The PDK used here is IHP SG13G2 with a modified .lib file: the timing, capacitance and power values were changed, while the .lef, .gds and wire RC files are unchanged. All results below are for the modified .lib, and differ from what the original PDK gives.

**src/rtl/game_timer_ctrl.sv**
```systemverilog
// ---------------------------------------------------------------------------
// game_timer_ctrl
//
// Control stage that sits directly in front of the countdown digit chain.
//   * issues a one-cycle reconfig pulse that preloads every digit
//   * issues a prescaled one-per-second tick (BorrowDn) into the LS digit
//   * watches the chain's exhausted flag (NoBorrowDn of the LS digit) and
//     raises a sticky timeout
//   * counts elapsed seconds (saturating) for scoring
//
// Ports:
//   clk         system clock, all state on rising edge
//   rst         asynchronous active-low reset
//   start       start/restart request (level, rising edge acts)
//   hold        pause: freezes the prescaler while running
//   abort       player finished: ends the run without timeout
//   timer_zero  NoBorrowDn from the least-significant digit (level)
//   reconfig    one-cycle preload pulse to every digit
//   tick        one-cycle BorrowDn pulse to the least-significant digit
//   timeout     sticky: countdown exhausted
//   running     1 only while in RUN
//   state       IDLE=00, LOAD=01, RUN=10, DONE=11
//   elapsed     ticks issued since the last LOAD, saturating at 255
// ---------------------------------------------------------------------------
module game_timer_ctrl #(
  parameter int unsigned TICK_CYCLES = 50000000,
  parameter int unsigned CNT_W       = 26
) (
  input  logic       clk,
  input  logic       rst,
  input  logic       start,
  input  logic       hold,
  input  logic       abort,
  input  logic       timer_zero,
  output logic       reconfig,
  output logic       tick,
  output logic       timeout,
  output logic       running,
  output logic [1:0] state,
  output logic [7:0] elapsed
);

  typedef enum logic [1:0] {
    IDLE = 2'b00,
    LOAD = 2'b01,
    RUN  = 2'b10,
    DONE = 2'b11
  } state_t;

  localparam logic [CNT_W-1:0] TICK_LAST = CNT_W'(TICK_CYCLES - 1);

  state_t           state_q;
  logic [CNT_W-1:0] prescaler;
  logic             start_q;
  logic             start_edge;

  // A start held high only acts once: the registered copy masks it.
  assign start_edge = start & ~start_q;
  assign state      = state_q;

  // NOTE: every register here is assigned with <= so all of them update
  // together from the values sampled on the same clock edge.
  always_ff @(posedge clk or negedge rst) begin
    if (!rst) begin
      // NOTE: all state is plain flops (no memory arrays), so everything is
      // cleared asynchronously and outputs drop without waiting for clk.
      state_q   <= IDLE;
      prescaler <= '0;
      start_q   <= 1'b0;
      reconfig  <= 1'b0;
      tick      <= 1'b0;
      timeout   <= 1'b0;
      running   <= 1'b0;
      elapsed   <= '0;
    end else begin
      start_q  <= start;
      // Pulses default low; the branches below raise them for one cycle.
      reconfig <= 1'b0;
      tick     <= 1'b0;

      unique case (state_q)
        IDLE: begin
          if (start_edge) begin
            state_q   <= LOAD;
            reconfig  <= 1'b1;
            prescaler <= '0;
            elapsed   <= '0;
            timeout   <= 1'b0;
          end
        end

        // Single preload cycle; inputs are deliberately not looked at so a
        // stale timer_zero from the previous game cannot end this one.
        LOAD: begin
          state_q <= RUN;
          running <= 1'b1;
        end

        RUN: begin
          if (timer_zero) begin
            state_q <= DONE;
            timeout <= 1'b1;
            running <= 1'b0;
          end else if (abort) begin
            state_q <= DONE;
            running <= 1'b0;
          end else if (start_edge) begin
            state_q   <= LOAD;
            reconfig  <= 1'b1;
            prescaler <= '0;
            elapsed   <= '0;
            timeout   <= 1'b0;
            running   <= 1'b0;
          end else if (!hold) begin
            // hold leaves the partial count intact so it resumes later.
            if (prescaler == TICK_LAST) begin
              prescaler <= '0;
              tick      <= 1'b1;
              if (elapsed != 8'hFF) elapsed <= elapsed + 8'd1;
            end else begin
              prescaler <= prescaler + CNT_W'(1);
            end
          end
        end

        DONE: begin
          if (start_edge) begin
            state_q   <= LOAD;
            reconfig  <= 1'b1;
            prescaler <= '0;
            elapsed   <= '0;
            timeout   <= 1'b0;
          end
        end

        default: state_q <= IDLE;
      endcase
    end
  end

endmodule
```
**config.mk**
```make
export PLATFORM = ihp-sg13g2
export DESIGN_NAME = game_timer_ctrl
export DESIGN_NICKNAME = d
export VERILOG_FILES = /design/src/rtl/game_timer_ctrl.sv
export SDC_FILE = /design/constraint.sdc
export NUM_CORES = 1
export LEC_CHECK = 0
export BUFFER_PORTS_ARGS = -buffer_cell sg13g2_buf_2
export CAP_MARGIN = 20
export CORE_MARGIN = 24
export CORE_UTILIZATION = 54
export CTS_BUF_LIST = sg13g2_buf_16
export DETAILED_ROUTE_END_ITERATION = 8
export LIB_FILES = /design/modified/sg13g2_stdcell_typ_1p20V_25C.lib
export PLACE_DENSITY = 0.74
export SLEW_MARGIN = 10
export SYNTH_ARGS = -nofsm -noshare
export SYNTH_HDL_FRONTEND = slang
export SYNTH_SLANG_ARGS = --single-unit
```
**constraint.sdc**
```tcl
create_clock -name clk -period 2.1 [get_ports clk]
set_clock_uncertainty 0.15 [all_clocks]
set_input_delay 0.21 -clock clk [delete_from_list [all_inputs] [get_ports clk]]
set_output_delay 0.21 -clock clk [all_outputs]
set_load 0.01 [all_outputs]
```
**ihp-sg13g2_excerpts/config.mk**
```make
# From ihp-sg13g2/config.mk (excerpt)
# A value set with ?= is a default, which the design's own settings replace.
export DONT_USE_CELLS += \
sg13g2_lgcp_1 \
sg13g2_sighold \
sg13g2_slgcp_1 \
sg13g2_dfrbp_2
export IO_PLACER_V ?= Metal2
export IO_PLACER_H ?= Metal3
export MIN_ROUTING_LAYER    ?= Metal2
export MAX_ROUTING_LAYER    ?= Metal5
```
**ihp-sg13g2_excerpts/tech.lef**
```lef
# From ihp-sg13g2/lef/sg13g2_tech.lef (excerpt)
LAYER Metal1
  TYPE ROUTING ;
  DIRECTION HORIZONTAL ;
  PITCH 0.42 ;
  WIDTH 0.16 ;
END Metal1
LAYER Metal2
  TYPE ROUTING ;
  DIRECTION VERTICAL ;
  PITCH 0.48 ;
  WIDTH 0.20 ;
END Metal2
LAYER Metal3
  TYPE ROUTING ;
  DIRECTION HORIZONTAL ;
  PITCH 0.42 ;
  WIDTH 0.20 ;
END Metal3
LAYER Metal4
  TYPE ROUTING ;
  DIRECTION VERTICAL ;
  PITCH 0.48 ;
  WIDTH 0.20 ;
END Metal4
LAYER Metal5
  TYPE ROUTING ;
  DIRECTION HORIZONTAL ;
  PITCH 0.42 ;
  WIDTH 0.20 ;
END Metal5
# From ihp-sg13g2/lef/sg13g2_stdcell.lef (excerpt)
SITE CoreSite
  CLASS CORE ;
  SIZE 0.48 BY 3.78 ;
END CoreSite
```
**ihp-sg13g2_excerpts/setRC.tcl**
```tcl
# From ihp-sg13g2/setRC.tcl (excerpt)
# kohm/um and pF/um, for estimates until the routed wires are extracted.
set_layer_rc -layer Metal2 -resistance 2.53519E-03 -capacitance 1.69121E-04
set_layer_rc -layer Metal3 -resistance 1.54329E-03 -capacitance 1.82832E-04
set_layer_rc -layer Metal4 -resistance 6.31424E-04 -capacitance 1.66454E-04
set_layer_rc -layer Metal5 -resistance 6.84051E-04 -capacitance 8.57431E-05
set_wire_rc -signal -resistance 2.07259E-03 -capacitance 1.73072E-04
set_wire_rc -clock -resistance 2.48603E-03 -capacitance 1.44812E-04
```
**ihp-sg13g2_excerpts/modified/cells.lib**
```liberty
/* Modified .lib (not the original IHP SG13G2 values) */
/* An excerpt, not the whole library; the values are the modified ones that the flow read. It holds,
   for a selection of cell families, the type with the most instances after synthesis of the first
   run. Some cells of the worst setup path after layout of the first run are included. Delay tables
   are given for some arcs of that path, cut to the rows and columns near its slews and loads. The
   other tables are samples, cut to their first index points. Everything else is left out. */
/* /design/modified/sg13g2_stdcell_typ_1p20V_25C.lib (modified) */
library (sg13g2_stdcell_typ_1p20V_25C) {
  delay_model : table_lookup;
  capacitive_load_unit (1,pf);
  leakage_power_unit : "1pW";
  time_unit : "1ns";
  voltage_unit : "1V";
  input_threshold_pct_fall : 50;
  input_threshold_pct_rise : 50;
  nom_voltage : 1.2;
  output_threshold_pct_fall : 50;
  output_threshold_pct_rise : 50;
  slew_lower_threshold_pct_fall : 20;
  slew_lower_threshold_pct_rise : 20;
  slew_upper_threshold_pct_fall : 80;
  slew_upper_threshold_pct_rise : 80;
  power_lut_template (POWER_7x7ds1) {
    variable_1 : input_transition_time;
    variable_2 : total_output_net_capacitance;
  }
  lu_table_template (TIMING_DELAY_7x7ds1) {
    variable_1 : input_net_transition;
    variable_2 : total_output_net_capacitance;
  }
  power_lut_template (passive_POWER_7x1ds1) {
    variable_1 : input_transition_time;
  }
  cell (sg13g2_a21oi_1) {
    area : 9.072;
    cell_leakage_power : 91.5816;
    pin (Y) {
      direction : "output";
      function : "!((A1*A2)+B1)";
      timing () {
        related_pin : "A2";
        timing_sense : negative_unate;
        timing_type : combinational;
        cell_rise (TIMING_DELAY_7x7ds1) {
          index_1 ("0.0186, 0.0966");
          index_2 ("0.001, 0.0234");
          values ( \
            "0.055495, 0.188316", \
            "0.0839557, 0.221833" \
          );
        }
      }
      internal_power () {
        related_pin : "B1";
        rise_power (POWER_7x7ds1) {
          index_1 ("0.0186, 0.0966");
          index_2 ("0.001, 0.0234, 0.039");
          values ( \
            "0.00178587, 0.00214219, 0.00210932", \
            "0.00173854, 0.00194401, 0.00198226" \
          );
        }
      }
    }
    pin (A1) {
      direction : "input";
      capacitance : 0.00232072;
    }
    pin (A2) {
      direction : "input";
      capacitance : 0.00234811;
    }
    pin (B1) {
      direction : "input";
      capacitance : 0.00221628;
    }
  }
  cell (sg13g2_and3_1) {
    area : 12.7008;
    pin (X) {
      direction : "output";
      function : "(A*B*C)";
      timing () {
        related_pin : "C";
        timing_sense : positive_unate;
        timing_type : combinational;
        cell_rise (TIMING_DELAY_7x7ds1) {
          index_1 ("0.0186, 0.0966, 0.174");
          index_2 ("0.001, 0.0234, 0.039");
          values ( \
            "0.0731059, 0.12661, 0.157925", \
            "0.09372, 0.147688, 0.178933", \
            "0.108473, 0.163476, 0.194901" \
          );
        }
      }
    }
    pin (A) {
      direction : "input";
      capacitance : 0.00220608;
    }
    pin (B) {
      direction : "input";
      capacitance : 0.00218754;
    }
    pin (C) {
      direction : "input";
      capacitance : 0.00219456;
    }
  }
  cell (sg13g2_and4_1) {
    area : 14.5152;
    cell_leakage_power : 97.2218;
    pin (X) {
      direction : "output";
      function : "(A*B*C*D)";
    }
    pin (A) {
      direction : "input";
      capacitance : 0.0020617;
    }
    pin (B) {
      direction : "input";
      capacitance : 0.00217134;
    }
    pin (C) {
      direction : "input";
      capacitance : 0.00216734;
    }
    pin (D) {
      direction : "input";
      capacitance : 0.00217426;
    }
  }
  cell (sg13g2_buf_1) {
    area : 7.2576;
    cell_leakage_power : 50.7458;
    pin (X) {
      direction : "output";
      function : "A";
      timing () {
        related_pin : "A";
        timing_sense : positive_unate;
        timing_type : combinational;
        cell_fall (TIMING_DELAY_7x7ds1) {
          index_1 ("0.0966, 0.174, 0.3294");
          index_2 ("0.0234, 0.039");
          values ( \
            "0.136451, 0.170002", \
            "0.156925, 0.190581", \
            "0.186805, 0.22037" \
          );
        }
      }
    }
    pin (A) {
      direction : "input";
      capacitance : 0.00185598;
    }
  }
  cell (sg13g2_dfrbpq_1) {
    area : 48.9888;
    cell_leakage_power : 245.048;
    pin (Q) {
      direction : "output";
      function : "IQ";
      timing () {
        related_pin : "CLK";
        timing_sense : non_unate;
        timing_type : rising_edge;
        cell_rise (TIMING_DELAY_7x7ds1) {
          index_1 ("0.0186, 0.0966");
          index_2 ("0.0234, 0.039");
          values ( \
            "0.250358, 0.299305", \
            "0.293463, 0.342541" \
          );
        }
      }
    }
    pin (CLK) {
      direction : "input";
      capacitance : 0.00191108;
      internal_power () {
        rise_power (passive_POWER_7x1ds1) {
          index_1 ("0.0186, 0.0966");
          values ( \
            "0.0101631, 0.00980766" \
          );
        }
      }
    }
    pin (D) {
      direction : "input";
      capacitance : 0.000979538;
    }
    pin (RESET_B) {
      direction : "input";
      capacitance : 0.0035098;
    }
    ff (IQ,IQN) {
      clear : "RESET_B'";
      clocked_on : "CLK";
      next_state : "D";
    }
  }
  cell (sg13g2_inv_1) {
    area : 5.4432;
    cell_leakage_power : 27.0914;
    pin (Y) {
      direction : "output";
      function : "!(A)";
      timing () {
        related_pin : "A";
        timing_sense : negative_unate;
        timing_type : combinational;
        cell_rise (TIMING_DELAY_7x7ds1) {
          index_1 ("0.0186, 0.0966, 0.174");
          index_2 ("0.001, 0.0234, 0.039");
          values ( \
            "0.0127501, 0.0526361, 0.0794449", \
            "0.0246967, 0.078975, 0.106852", \
            "0.0306648, 0.0998386, 0.130967" \
          );
        }
      }
    }
    pin (A) {
      direction : "input";
      capacitance : 0.0028101;
    }
  }
  cell (sg13g2_mux2_1) {
    area : 18.144;
    cell_leakage_power : 214.315;
    pin (X) {
      direction : "output";
      function : "(!S*A0)+(S*A1)";
      timing () {
        related_pin : "A0";
        timing_sense : positive_unate;
        timing_type : combinational;
        cell_rise (TIMING_DELAY_7x7ds1) {
          index_1 ("0.0186, 0.0966");
          index_2 ("0.001, 0.0234");
          values ( \
            "0.0653205, 0.123709", \
            "0.0946831, 0.153347" \
          );
        }
      }
    }
    pin (A0) {
      direction : "input";
      capacitance : 0.00219663;
    }
    pin (A1) {
      direction : "input";
      capacitance : 0.00227884;
    }
    pin (S) {
      direction : "input";
      capacitance : 0.00398974;
    }
  }
  cell (sg13g2_nand3_1) {
    area : 9.072;
    cell_leakage_power : 47.0798;
    pin (Y) {
      direction : "output";
      function : "!(A*B*C)";
    }
    pin (A) {
      direction : "input";
      capacitance : 0.00305256;
    }
    pin (B) {
      direction : "input";
      capacitance : 0.00319006;
    }
    pin (C) {
      direction : "input";
      capacitance : 0.00315792;
    }
  }
  cell (sg13g2_nand4_1) {
    area : 10.8864;
    pin (Y) {
      direction : "output";
      function : "!(A*B*C*D)";
      timing () {
        related_pin : "A";
        timing_sense : negative_unate;
        timing_type : combinational;
        cell_fall (TIMING_DELAY_7x7ds1) {
          index_1 ("0.0186, 0.0966, 0.174");
          index_2 ("0.001, 0.0234");
          values ( \
            "0.0428566, 0.177157", \
            "0.0624629, 0.202126", \
            "0.0762773, 0.227059" \
          );
        }
      }
    }
    pin (A) {
      direction : "input";
      capacitance : 0.00304329;
    }
    pin (B) {
      direction : "input";
      capacitance : 0.00319096;
    }
    pin (C) {
      direction : "input";
      capacitance : 0.00321081;
    }
    pin (D) {
      direction : "input";
      capacitance : 0.0031793;
    }
  }
  cell (sg13g2_nor2_1) {
    area : 7.2576;
    cell_leakage_power : 75.4604;
    pin (Y) {
      direction : "output";
      function : "!(A+B)";
      internal_power () {
        related_pin : "B";
        rise_power (POWER_7x7ds1) {
          index_1 ("0.0186, 0.0966, 0.174");
          index_2 ("0.001, 0.0234");
          values ( \
            "0.00208262, 0.00247215", \
            "0.00200484, 0.002236", \
            "0.00214851, 0.00221537" \
          );
        }
      }
    }
    pin (A) {
      direction : "input";
      capacitance : 0.00319271;
    }
    pin (B) {
      direction : "input";
      capacitance : 0.00306501;
    }
  }
  cell (sg13g2_nor2b_1) {
    area : 9.072;
    pin (Y) {
      direction : "output";
      function : "!(A+!B_N)";
      timing () {
        related_pin : "B_N";
        timing_sense : positive_unate;
        timing_type : combinational;
        cell_rise (TIMING_DELAY_7x7ds1) {
          index_1 ("0.0186, 0.0966, 0.174");
          index_2 ("0.001, 0.0234");
          values ( \
            "0.0445722, 0.125983", \
            "0.065366, 0.146931", \
            "0.0787332, 0.16041" \
          );
        }
      }
    }
    pin (A) {
      direction : "input";
      capacitance : 0.00306965;
    }
    pin (B_N) {
      direction : "input";
      capacitance : 0.00237923;
    }
  }
  cell (sg13g2_o21ai_1) {
    area : 9.072;
    cell_leakage_power : 77.2504;
    pin (Y) {
      direction : "output";
      function : "!((A1+A2)*B1)";
      timing () {
        related_pin : "A1";
        timing_sense : negative_unate;
        timing_type : combinational;
        cell_rise (TIMING_DELAY_7x7ds1) {
          index_1 ("0.0186, 0.0966, 0.174");
          index_2 ("0.001, 0.0234, 0.039");
          values ( \
            "0.0541416, 0.181138, 0.268097", \
            "0.0772321, 0.207386, 0.294574", \
            "0.092246, 0.22985, 0.317357" \
          );
        }
      }
    }
    pin (A1) {
      direction : "input";
      capacitance : 0.00242752;
    }
    pin (A2) {
      direction : "input";
      capacitance : 0.00240523;
    }
    pin (B1) {
      direction : "input";
      capacitance : 0.00231093;
    }
  }
  cell (sg13g2_or3_2) {
    area : 14.5152;
    cell_leakage_power : 156.754;
    pin (X) {
      direction : "output";
      function : "(A+B+C)";
      timing () {
        related_pin : "B";
        timing_sense : positive_unate;
        timing_type : combinational;
        cell_fall (TIMING_DELAY_7x7ds1) {
          index_1 ("0.0186, 0.0966");
          index_2 ("0.001, 0.0468");
          values ( \
            "0.160629, 0.250664", \
            "0.189041, 0.2794" \
          );
        }
      }
    }
    pin (A) {
      direction : "input";
      capacitance : 0.00201684;
    }
    pin (B) {
      direction : "input";
      capacitance : 0.0019668;
    }
    pin (C) {
      direction : "input";
      capacitance : 0.00186943;
    }
  }
  cell (sg13g2_xor2_1) {
    area : 14.5152;
    cell_leakage_power : 92.4085;
    pin (X) {
      direction : "output";
      function : "(A^B)";
      timing () {
        related_pin : "A";
        timing_sense : non_unate;
        timing_type : combinational;
        cell_rise (TIMING_DELAY_7x7ds1) {
          index_1 ("0.0186, 0.0966, 0.174");
          index_2 ("0.001, 0.0234, 0.039");
          values ( \
            "0.0452192, 0.146814, 0.216395", \
            "0.0672515, 0.172301, 0.242109", \
            "0.0807345, 0.193755, 0.264148" \
          );
        }
      }
    }
    pin (A) {
      direction : "input";
      capacitance : 0.00488348;
    }
    pin (B) {
      direction : "input";
      capacitance : 0.00436527;
    }
  }
}
```
# results with the modified .lib
# Yosys cells after proc, flatten, opt, wreduce, memory -nomap -nowiden
# Cells that the tools add are included.
# word_totals
register_bits,41
elab_cells,70
in_bits,6
# classes
eq_ne,13
n_addsub,2
reduce_logical,8
n_bitwise,2
mux,37
# op_table
op,n
$mux 26,6
$mux 8,7
$pmux 26 s2,1
$add 26x1->26 const B,1
$eq 26x26->1 const B,1
$pmux 8 s2,1
$mux 1,15
$ne 3x3->1 const B,4
$add 8x1->8 const B,1
$ne 8x8->1 const B,1
$reduce_and 7->1,1
$mux 2,3
$pmux 1 s2,3
$pmux 2 s3,1
$reduce_and 5->1,1
$eq 2x2->1 const B,2
$ne 2x2->1 const B,2
$ne 4x4->1 const B,1
$reduce_and 2->1,2
$reduce_bool 2->1,2
$eq 2x1->1 const B,1
$logic_not 2->1,1
$ne 2x1->1 const B,1
$reduce_or 2->1,1
2 further kinds,2

# Depth between registers and ports, before layout
# Gate-level depths: netlist of the first run.
# logic_depth
depth_word,8
ltp_mapped,9

# Worst setup path after synthesis of the first run
# Ideal clock, no wire load.
# synth_timing
path_kind,reg2reg
startpoint,reg state_q[1] (netlist: state[1])
endpoint,reg prescaler[25]
t_required_ns,1.813
stages_incl_launch_ff,10
synth_period_minus_slack_ns,1.429
arrival_time_ns,1.142
setup_time_ns,0.137
path_slack_ns,0.671
cell_sequence,dfrbpq_1 > nor2b_1 > and3_1 > buf_8 > a21o_1 > buf_2 > nand4_1 > buf_4 > or3_1 > a21oi_2
# synth_via
elab_chain_len,4
# synth_rtl
element,line,source
"start, declared",52,state_t state_q;
"start signal, assigned",67,state_q <= IDLE;
"start signal, assigned",84,state_q <= LOAD;
"start signal, assigned",95,state_q <= RUN;
$eq 2x2->1 or $logic_not 2->1 (tied branches),81,unique case (state_q)
$reduce_or 2->1 (no source line),-,
$ne 2x1->1 (no source line) or $reduce_bool 2->1 (tied branches),-,
$reduce_and 5->1 (no source line),-,
"end signal, assigned",121,prescaler <= prescaler + CNT_W'(1);
"end, declared",53,logic [CNT_W-1:0] prescaler;
# Parallel ways exist; a longest one is shown, timed or not.
# A chain may end at the register's enable or synchronous reset.

# Worst setup path in the final report of the first run
# layout_timing
startpoint,reg state_q[1] (netlist: state[1])
endpoint,reg prescaler[20]
# The elaborated chain is that of the path after synthesis.

# Use of the excerpt's cells after synthesis of the first run
# synth_cells_by_type
cell,n,area_um2
dfrbpq_1,41,2008.5
nor2_1,26,188.7
a21oi_1,19,172.4
o21ai_1,18,163.3
nand3_1,15,136.1
xor2_1,10,145.2
nand4_1,10,108.9
or3_2,8,116.1
inv_1,8,43.5
nor2b_1,5,45.4
and4_1,4,58.1
buf_1,4,29.0
and3_1,3,38.1
mux2_1,1,18.1
other types (15),51,560.6
all cells,223,3832.0

# Slew, load and delay along the final worst setup path of the first run
# Loads are pin plus wire capacitance. Wire resistance can move a delay away from a plain table lookup.
# layout_launch
path_kind,reg2reg
launch_clk_at_ns,0.1414
# layout_arcs
cell,arc,edge_in_out,input_wire_delay_ns,input_slew_ns,load_pF,arc_delay_ns
dfrbpq_1,CLK->Q,rise->rise,0.0000,0.0194,0.0241,0.2528
nor2b_1,B_N->Y,rise->rise,0.0002,0.1172,0.0211,0.1418
and3_1,C->X,rise->rise,0.0004,0.1212,0.0314,0.1687
a21o_1,B1->X,rise->rise,0.0002,0.0981,0.0380,0.1976
nand4_1,A->Y,rise->fall,0.0003,0.1633,0.0222,0.2156
buf_1,A->X,fall->fall,0.0004,0.2100,0.0265,0.1704
or3_2,B->X,fall->fall,0.0001,0.0862,0.0032,0.1896
a21oi_1,A2->Y,fall->rise,0.0000,0.0409,0.0026,0.0731
# layout_path_end
arrival_time_ns,1.5525
t_required_ns,1.9494
path_slack_ns,0.3969

# results with the modified .lib
==> impl_metrics.yaml, run 1 <==
layout:
  syn2layout_area_growth_pct: 16.0
  nets: 263
  final_cells: 262
  drive_gt1_frac: 0.145
  design_area_um2: 4440
  antenna_cells: 0
detailed_routing:
  wl_metal2_um: 3350
  firstDrtPassIters: 4
  drc: 0
  detail_route.wl_per_cell_um: 22.6
  drt_iter0_drc: 70
  routed-wl-metal4_um: 61
  wl_metal3_um: 2520
  vias: 1603
  via_per_inst: 6.12
  drtAntennaViolNets: 0
  drt_wl_total_um: 5930
logic_synthesis:
  ys_seq_area_frac: 0.524
  ys_seq_elements: 41
  synth_cell_types: 29
  synth-simple-area-share: 0.266
  synth_area_um2: 3830
  synth_compound_area_frac: 0.101
  syn_nets: 229
  syn_inst: 223
  muxShareOfSynthArea: 0.00473
  synth_comb_area_leader: "simple AND/OR/NAND/NOR gates"
  yosysWarnings: 1
  avgSynthCellArea_um2: 17.2
  synth_xor_xnor_area_share: 0.0644
  synth_top_flop_cell: "dfrbpq_1"
sta:
  finalSetupViolations: 0
  worst-slew-pin-transition_ns: 0.324
  fanout_violations: 0
  relSlewSlack: 0.871
  fin_tns_setup_ns: 0
  hold_violations: 0
  slew_viol_final: 0
  finalCritPeriodShare: 0.811
  timing.fmax_mhz: 587
  period_minus_slack_ns: 1.70
  rsz0062_at_grt: "no"
pwr:
  vdd_ir_drop_max_v: 0.00313
  power-per-cell-area_nw_per_um2: 471
  p_leak_nw: 80.5
floorplanning:
  dieWidth_um: 132
  tap_cells: 0
  core-area_um2: 6670
  die_h_um: 132
  ioPinCount: 20
  row_count: 21
  die-area_um2: 17500
  start_util: 0.575
cts:
  h-tree-depth: 3
  cts.clk_slew.worst_paths_ns: 0.02
  cts_hold_buf: 0
  cts_num_sinks: 41
  cts_made_buffers: 9
  postCtsSetupRepairBufs: 0
  root_buffer: "buf_16"
  clock_tree.buffer_depth: 2
  clk_latency_ns: 0.14
  cts.repair.resized: 0
  cts_tree: "done"
worst_setup_path:
  arrival_ns: 1.55
  crit_path_max_incr_delay_ns: 0.25
  worstSetupPathType: "flip-flop to flip-flop"
  crit_family: "simple AND/OR/NAND/NOR gates"
  crit_required_ns: 1.95
  startpoint_type: "flip-flop"
  cp_max_fo: 8
  endpoint_kind: "flip-flop"
  worstPathCellList: "nor2b_1 > and3_1 > a21o_1 > nand4_1 > buf_1 > or3_2 > a21oi_1"
  critPathBufInv: 1
  crit_slowest_cell: "dfrbpq_1"
grt:
  overflow: 0
  antenna_found_initial: 0
  grtUsageTotal: 0.0484
  grt_pass1_wl_um: 9610
  grt_max_degree: 9
  grt_pass1_vias: 1604
run:
  max_cap_violations: 0
place:
  dp_cells: 246
  gp_congestion: 0.489
  place_hpwl_um: 4300
  placed_cell_area_um2: 4000
  port_buffers: 19
worst_hold_path:
  hp-class: "input port to flip-flop"
status:
  status: "completed"
-- synthesized netlist by cell type, types with 3 or more instances --
| master | number | area, um2 |
|---|---|---|
| nor2_1 | 26 | 189 |
| and3_1 | 3 | 38.1 |
| nor3_1 | 7 | 63.5 |
| o21ai_1 | 18 | 163 |
| xnor2_1 | 7 | 102 |
| nand2_1 | 10 | 72.6 |
| dfrbpq_1 | 41 | 2010 |
| xor2_1 | 10 | 145 |
| or3_2 | 8 | 116 |
| nand3_1 | 15 | 136 |
| or3_1 | 6 | 76.2 |
| buf_2 | 3 | 27.2 |
| and2_1 | 3 | 27.2 |
| nand2b_1 | 3 | 27.2 |
| and4_1 | 4 | 58.1 |
| nor2b_1 | 5 | 45.4 |
| nand4_1 | 10 | 109 |
| inv_1 | 8 | 43.5 |
| buf_1 | 4 | 29.0 |
| a21o_1 | 3 | 38.1 |
| a21oi_1 | 19 | 172 |
-- cell type report --
| cell class | instances | area [um2] |
|---|---|---|
| inverters | 8 | 43.5 |
| flip-flops and latches | 41 | 2010 |
| clock buffers | 9 | 408 |
| fillers | 322 | 2220 |
| clock inverters | 7 | 38.1 |
| multi-input cells | 164 | 1670 |
| repair buffers | 33 | 274 |
-- metal layers --
layer / track usage / share of wire / vias to the layer above
Metal5: 0 / 0 / -
Metal4: 0 / 0.010 / 0
Metal3: 0.0744 / 0.42 / 19
Metal2: 0.125 / 0.57 / 693
Metal1: - / - / 891
-- metrics by stage --
| step | util | hold slack [ns] | power [W] | setup WS (ns) |
|---|---|---|---|---|
| 2_1_floorplan | - | 0.0964 | 0.00118 | 0.671 |
| 3_3_place_gp | 0.599 | 0.139 | 0.00126 | 0.465 |
| 3_5_place_dp | 0.599 | 0.143 | 0.00126 | 0.452 |
| 4_1_cts | 0.666 | 0.0105 | 0.00211 | 0.432 |
| 5_1_grt | 0.666 | 0.0135 | 0.00217 | 0.307 |
| 6_report | 0.666 | 0.0190 | 0.00209 | 0.397 |
-- state kept, by name (all words and copies together) (netlist names) --
name	flops
prescaler	26
elapsed	8
reconfig	1
start_q	1
running	1
timeout	1
tick	1
state	2
-- cells by family after synthesis --
family / Yosys count
multiplexers: 1
buffers and inverters: 18
AND/OR/NAND/NOR: 105
flip-flops: 41
XOR/XNOR: 17
AO/OA/AOI/OAI: 41
-- report_power, final --
group	total (W)	switching [W]	internal, W
Combinational	0.000174	0.000107	0.0000672
Clock	0.000839	0.000210	0.000629
Sequential	0.00108	0.0000338	0.00104
Total	0.00209	0.000351	0.00174
-- cells in the final DEF, fill, tap and decap left out, types with 4 or more instances in the layout --
cell type / n
xnor2_1: 7
nor2b_1: 5
buf_16: 9
or3_2: 8
or3_1: 6
buf_2: 19
buf_1: 14
and4_1: 4
o21ai_1: 18
inv_1: 15
a21oi_1: 19
nand3_1: 15
xor2_1: 10
dfrbpq_1: 41
nor2_1: 26
nand2_1: 10
nand4_1: 10
nor3_1: 7
-- worst register-to-register path: stages (launching register included) --
cell	delay [ns]
dfrbpq_1	0.25
nor2b_1	0.14
and3_1	0.17
a21o_1	0.20
nand4_1	0.22
buf_1	0.17
or3_2	0.19
a21oi_1	0.07
-- worst paths after layout --
path / slack, ns / cells after the start / startpoint / end
setup / recovery: 0.40 / 7 / state[1]$_DFF_PN0_ / prescaler[20]$_DFFE_PN0P_
hold / removal: 0.02 / 1 / start / start_q$_DFF_PN0_
setup reg to reg: 0.40 / 7 / state[1]$_DFF_PN0_ / prescaler[20]$_DFFE_PN0P_
hold reg to reg: 0.14 / 2 / timeout$_DFFE_PN0P_ / timeout$_DFFE_PN0P_
max in group asynchronous: 1.26 / 3 / rst / prescaler[24]$_DFFE_PN0P_
min in group asynchronous: 0.15 / 1 / rst / state[0]$_DFF_PN0_
No activity file was read; power rests on OpenSTA's default activity.
==> run 2, diff against run 1 <==
CORE_UTILIZATION = 53   (was 54)
PLACE_DENSITY = 0.75   (was 0.74)
clock period = 1.5 ns   (was 2.1 ns; I/O delays follow)
# results with the modified .lib
==> run 2 against run 1 <==
Compared with the run above:
- maximum frequency rose by 22%
- sequential share of layout area is 1.4 points lower
- combinational power grew 66%
- largest power group unchanged
- critical path type unchanged
- clock-buffer cell count did not move
- routed wire length grew 5.6%
- cell area is 3.2% higher
- setup slack worse by 0.29 ns
==> impl_metrics.yaml, run 2 (synthesized netlist as in run 1, its figures left out) <==
status:
  status: "completed"
detailed_routing:
  drtAntennaViolNets: 0
  vias: 1685
  drc: 0
  drt_iter0_drc: 96
  detail_route.wl_per_cell_um: 22.6
  firstDrtPassIters: 4
  drt_wl_total_um: 6260
  via_per_inst: 6.08
place:
  gp_congestion: 0.483
  place_hpwl_um: 4550
  port_buffers: 19
  placed_cell_area_um2: 4080
pwr:
  vdd_ir_drop_max_v: 0.00596
  p_leak_nw: 80.9
  power-per-cell-area_nw_per_um2: 643
worst_hold_path:
  hp-class: "input port to flip-flop"
  hold_start: "timer_zero"
worst_setup_path:
  crit_required_ns: 1.35
  crit_path_max_incr_delay_ns: 0.23
  timing.rr.start: "prescaler[1]$_DFFE_PN0P_"
  critPathBufInv: 2
  worstSetupPathType: "flip-flop to flip-flop"
  startpoint_type: "flip-flop"
  crit_family: "simple AND/OR/NAND/NOR gates"
  cp_max_fo: 5
  ff2ff_setup_slack_ns: 0.11
  critPathLaunch: "prescaler[1]$_DFFE_PN0P_"
  arrival_ns: 1.25
  crit_path_frequent_cell: "buf_1"
  worstPathCellList: "and4_1 > nand4_1 > buf_1 > or3_2 > a21oi_2 > buf_1 > a21oi_1"
  endpoint_kind: "flip-flop"
  crit_slowest_cell: "dfrbpq_1"
sta:
  finalSetupViolations: 0
  period_minus_slack_ns: 1.39
  rsz0062_at_grt: "no"
  timing.fmax_mhz: 717
  hold_violations: 0
  fanout_violations: 0
  whs_ns: 0.0461
  slew_viol_final: 0
  finalCritPeriodShare: 0.930
  relSlewSlack: 0.923
  worst-slew-pin-transition_ns: 0.194
  fin_tns_setup_ns: 0
floorplanning:
  die-area_um2: 17700
  core-area_um2: 6740
  ioPinCount: 20
  row_count: 21
  start_util: 0.568
  die_h_um: 133
  tap_cells: 0
  dieWidth_um: 133
cts:
  cts.clk_slew.worst_paths_ns: 0.02
  clk_latency_ns: 0.14
  cts_tree: "done"
  root_buffer: "buf_16"
  cts_made_buffers: 9
  cts_num_sinks: 41
  clock_tree.buffer_depth: 2
  h-tree-depth: 3
grt:
  grtUsageTotal: 0.0505
  grt_pass1_vias: 1721
  overflow: 0
  grt_max_degree: 9
  grt_pass1_wl_um: 10200
  antenna_found_initial: 0
layout:
  design_area_um2: 4590
  fillCellCount: 311
  multi_input_area_um2: 1690
  seq_area_um2: 2010
  drive_gt1_frac: 0.155
  antenna_cells: 0
  nets: 278
  largest_register_ffs: 26
  final_common_cell: "dfrbpq_1"
  mostFrequentLayoutCells: "dfrbpq_1 (41), nor2_1 (26), buf_1 (26), buf_2 (20)"
  syn2layout_area_growth_pct: 19.7
  top_register: "prescaler"
  fin_util: 0.680
run:
  max_cap_violations: 0
## run 2: final timing paths
| path | endpoint | depth (start not counted) |
|---|---|---|
| max | prescaler[15]$_DFFE_PN0P_ | 7 |
| min in group asynchronous | prescaler[3]$_DFFE_PN0P_ | 1 |
| min reg2reg | running$_DFFE_PN0P_ | 2 |
| max in group asynchronous | prescaler[23]$_DFFE_PN0P_ | 3 |
| min | timeout$_DFFE_PN0P_ | 3 |
| max reg2reg | prescaler[15]$_DFFE_PN0P_ | 7 |
## run 2: report_power, final
group	switching [W]	total [W]	internal (W)
registers	0.0000316	0.00149	0.00146
logic	0.000172	0.000289	0.000117
clock network	0.000288	0.00117	0.000880
total	0.000492	0.00295	0.00246
## run 2: timing repair
item,4_1_cts,5_1_grt
hold buffers,1,0
resized for setup,0,6
setup buffers,0,3
setup endpoints to repair,0,13
hold endpoints to repair,1,0
## run 2: tightest hold or removal path, stage by stage
cell	delay, ns
buf_2	0.06
a21oi_1	0.06
nor2_1	0.02
## run 2: through the flow
step	setup slack, ns	total power [W]	std cells
detailed placement	0.0574	0.00178	257
global route	0.00192	0.00306	277
finish	0.105	0.00295	277
floorplan	0.0707	0.00166	223
CTS	0.0277	0.00296	274
global placement	0.109	0.00177	257
## run 2: cell type report
type | instances | share of cell area
Clock inverter | 7 | 0.00831
Inverter | 8 | 0.00949
Sequential cell | 41 | 0.438
Clock buffer | 9 | 0.0890
Multi-Input combinational cell | 164 | 0.368
Timing Repair Buffer | 48 | 0.0874
## run 2: routing by layer
metal	global-route usage	vias to the layer above	wire length, um
Metal1	-	916	-
Metal2	0.129	740	3450
Metal3	0.0769	29	2630
Metal4	0.00209	0	176
Metal5	0	-	0
==> run 3, diff against run 2 <==
RECOVER_POWER = 50   (was not set)
# results with the modified .lib
==> run 3 against run 2 <==
Compared with the run above:
- first-iteration DRC count up 3.1%
- maximum frequency up 0.19%
- sequential cell count unchanged
- non-clock buffer count unchanged
- critical path depth unchanged
- critical path type unchanged
- via count up 0.47%
==> impl_metrics.yaml, run 3 (synthesized netlist as in run 1, its figures left out) <==
status:
  status: "completed"
pwr:
  internal_power_w: 0.00245
  swShare: 0.167
  power_frac_clock: 0.397
  power-per-cell-area_nw_per_um2: 645
  vdd_ir_drop_max_v: 0.00596
  p_leak_nw: 80.7
  power_frac_seq: 0.507
  pwr-share-comb: 0.095
  p_switching_w: 0.000492
sta:
  hold_violations: 0
  timing.final.ws_setup_ns: 0.108
  finalSetupViolations: 0
  finalCritPeriodShare: 0.928
  worst-slew-pin-transition_ns: 0.194
  fin_tns_setup_ns: 0
  slew_viol_final: 0
  rsz0062_at_grt: "no"
  relSlewSlack: 0.923
  fanout_violations: 0
  timing.fmax_mhz: 718
  period_minus_slack_ns: 1.39
detailed_routing:
  routed-wl-metal4_um: 206
  via_per_inst: 6.11
  drc: 0
  vias: 1693
  drtAntennaViolNets: 0
  firstDrtPassIters: 4
  wl_metal3_um: 2620
  detail_route.wl_per_cell_um: 22.5
  drt_iter0_drc: 99
  drt_wl_total_um: 6220
  wl_metal2_um: 3390
worst_setup_path:
  arrival_ns: 1.24
  cp_max_fo: 5
  crit_required_ns: 1.35
  reg2regPathDepth: 7
  timing.rr.start: "prescaler[1]$_DFFE_PN0P_"
  worstSetupPathType: "flip-flop to flip-flop"
  ff2ff_setup_slack_ns: 0.11
  r2r_end: "prescaler[15]$_DFFE_PN0P_"
  startpoint_type: "flip-flop"
  endpoint_kind: "flip-flop"
cts:
  cts.clk_slew.worst_paths_ns: 0.02
  clk_latency_ns: 0.14
  cts_tree: "done"
  cts_num_sinks: 41
  clock_tree.buffer_depth: 2
  cts_made_buffers: 9
  h-tree-depth: 3
  root_buffer: "buf_16"
floorplanning:
  die-area_um2: 17700
  row_count: 21
  ioPinCount: 20
  tap_cells: 0
  start_util: 0.568
  core-area_um2: 6740
  dieWidth_um: 133
  die_h_um: 133
layout:
  top_register: "prescaler"
  drive_gt1_frac: 0.105
  nets: 278
  design_area_um2: 4560
  fin_util: 0.676
  syn2layout_area_growth_pct: 19.0
  final_common_cell: "dfrbpq_1"
  fillCellCount: 317
  mostFrequentLayoutCells: "dfrbpq_1 (41), buf_1 (40), nor2_1 (26), o21ai_1 (18), a21oi_1 (18)"
  largest_register_ffs: 26
  antenna_cells: 0
worst_hold_path:
  hp-class: "input port to flip-flop"
  hold_path_depth: 3
  min_to: "timeout$_DFFE_PN0P_"
  hold_start: "timer_zero"
place:
  gp_congestion: 0.483
  port_buffers: 19
  place_hpwl_um: 4550
  placed_cell_area_um2: 4080
  post-place-ws_ns: 0.0574
grt:
  grt_pass1_vias: 1721
  antenna_found_initial: 0
  grtUsageTotal: 0.0505
  grt_max_degree: 9
  grt_pass1_wl_um: 10200
  overflow: 0
run:
  max_cap_violations: 0
run 3: changes by cell type in the layout (fill, tap and decap cells not counted):
cell / before / now
buf_1: 26 / 40
buf_2: 20 / 6
run 3: worst max-delay path, stage by stage (launching register included):
cell	delay, ns
dfrbpq_1	0.23
and4_1	0.12
nand4_1	0.13
buf_1	0.11
or3_2	0.20
a21oi_2	0.11
buf_1	0.15
a21oi_1	0.06
run 3: per-stage QoR:
step | instances | power (W) | hold slack [ns]
floorplan | 223 | 0.00166 | 0.0364
global placement | 257 | 0.00177 | 0.105
detailed placement | 257 | 0.00178 | 0.106
CTS | 274 | 0.00296 | 0.0363
global route | 277 | 0.00305 | 0.0611
finish | 277 | 0.00294 | 0.0459
run 3: power by group through the flow:
stage	combinational, W	clock (W)	sequential, W
5_1_grt	0.000322	0.00123	0.00150
3_3_place_gp	0.000276	0	0.00150
6_report	0.000280	0.00117	0.00149
4_1_cts	0.000285	0.00118	0.00149
3_5_place_dp	0.000278	0	0.00150
2_1_floorplan	0.000139	0	0.00152
run 3: repair_timing:
| item | CTS | global route |
|---|---|---|
| setup buffers | 0 | 3 |
| endpoints found under the setup margin | 0 | 13 |
| resized for setup | 0 | 6 |
| hold buffers | 1 | 0 |
| endpoints found under the hold margin | 1 | 0 |
run 3: worst max-delay path by stage:
stage	start	end	slack [ns]	cells past startpoint
3_5_place_dp	prescaler[1]$_DFFE_PN0P_	prescaler[23]$_DFFE_PN0P_	0.06	7
4_1_cts	prescaler[1]$_DFFE_PN0P_	prescaler[23]$_DFFE_PN0P_	0.03	7
2_1_floorplan	state[1]$_DFF_PN0_	prescaler[25]$_DFFE_PN0P_	0.07	9
5_1_grt	prescaler[1]$_DFFE_PN0P_	prescaler[23]$_DFFE_PN0P_	0.002	7
6_report	prescaler[1]$_DFFE_PN0P_	prescaler[15]$_DFFE_PN0P_	0.11	7
3_3_place_gp	prescaler[1]$_DFFE_PN0P_	prescaler[22]$_DFFE_PN0P_	0.11	7
run 3: area by class of cell:
cell class              instances  area [um2]  share of cell area
clock inverters                 7        38.1             0.00835
flip-flops and latches         41        2010               0.440
inverters                       8        43.5             0.00955
repair buffers                 48         376              0.0823
clock buffers                   9         408              0.0895
multi-input cells             164        1690               0.370
run 3: layer usage:
metal | global-route usage | part of all wire
Metal2 | 0.129 | 0.55
Metal3 | 0.0769 | 0.42
Metal4 | 0.00209 | 0.033
Metal5 | 0 | 0
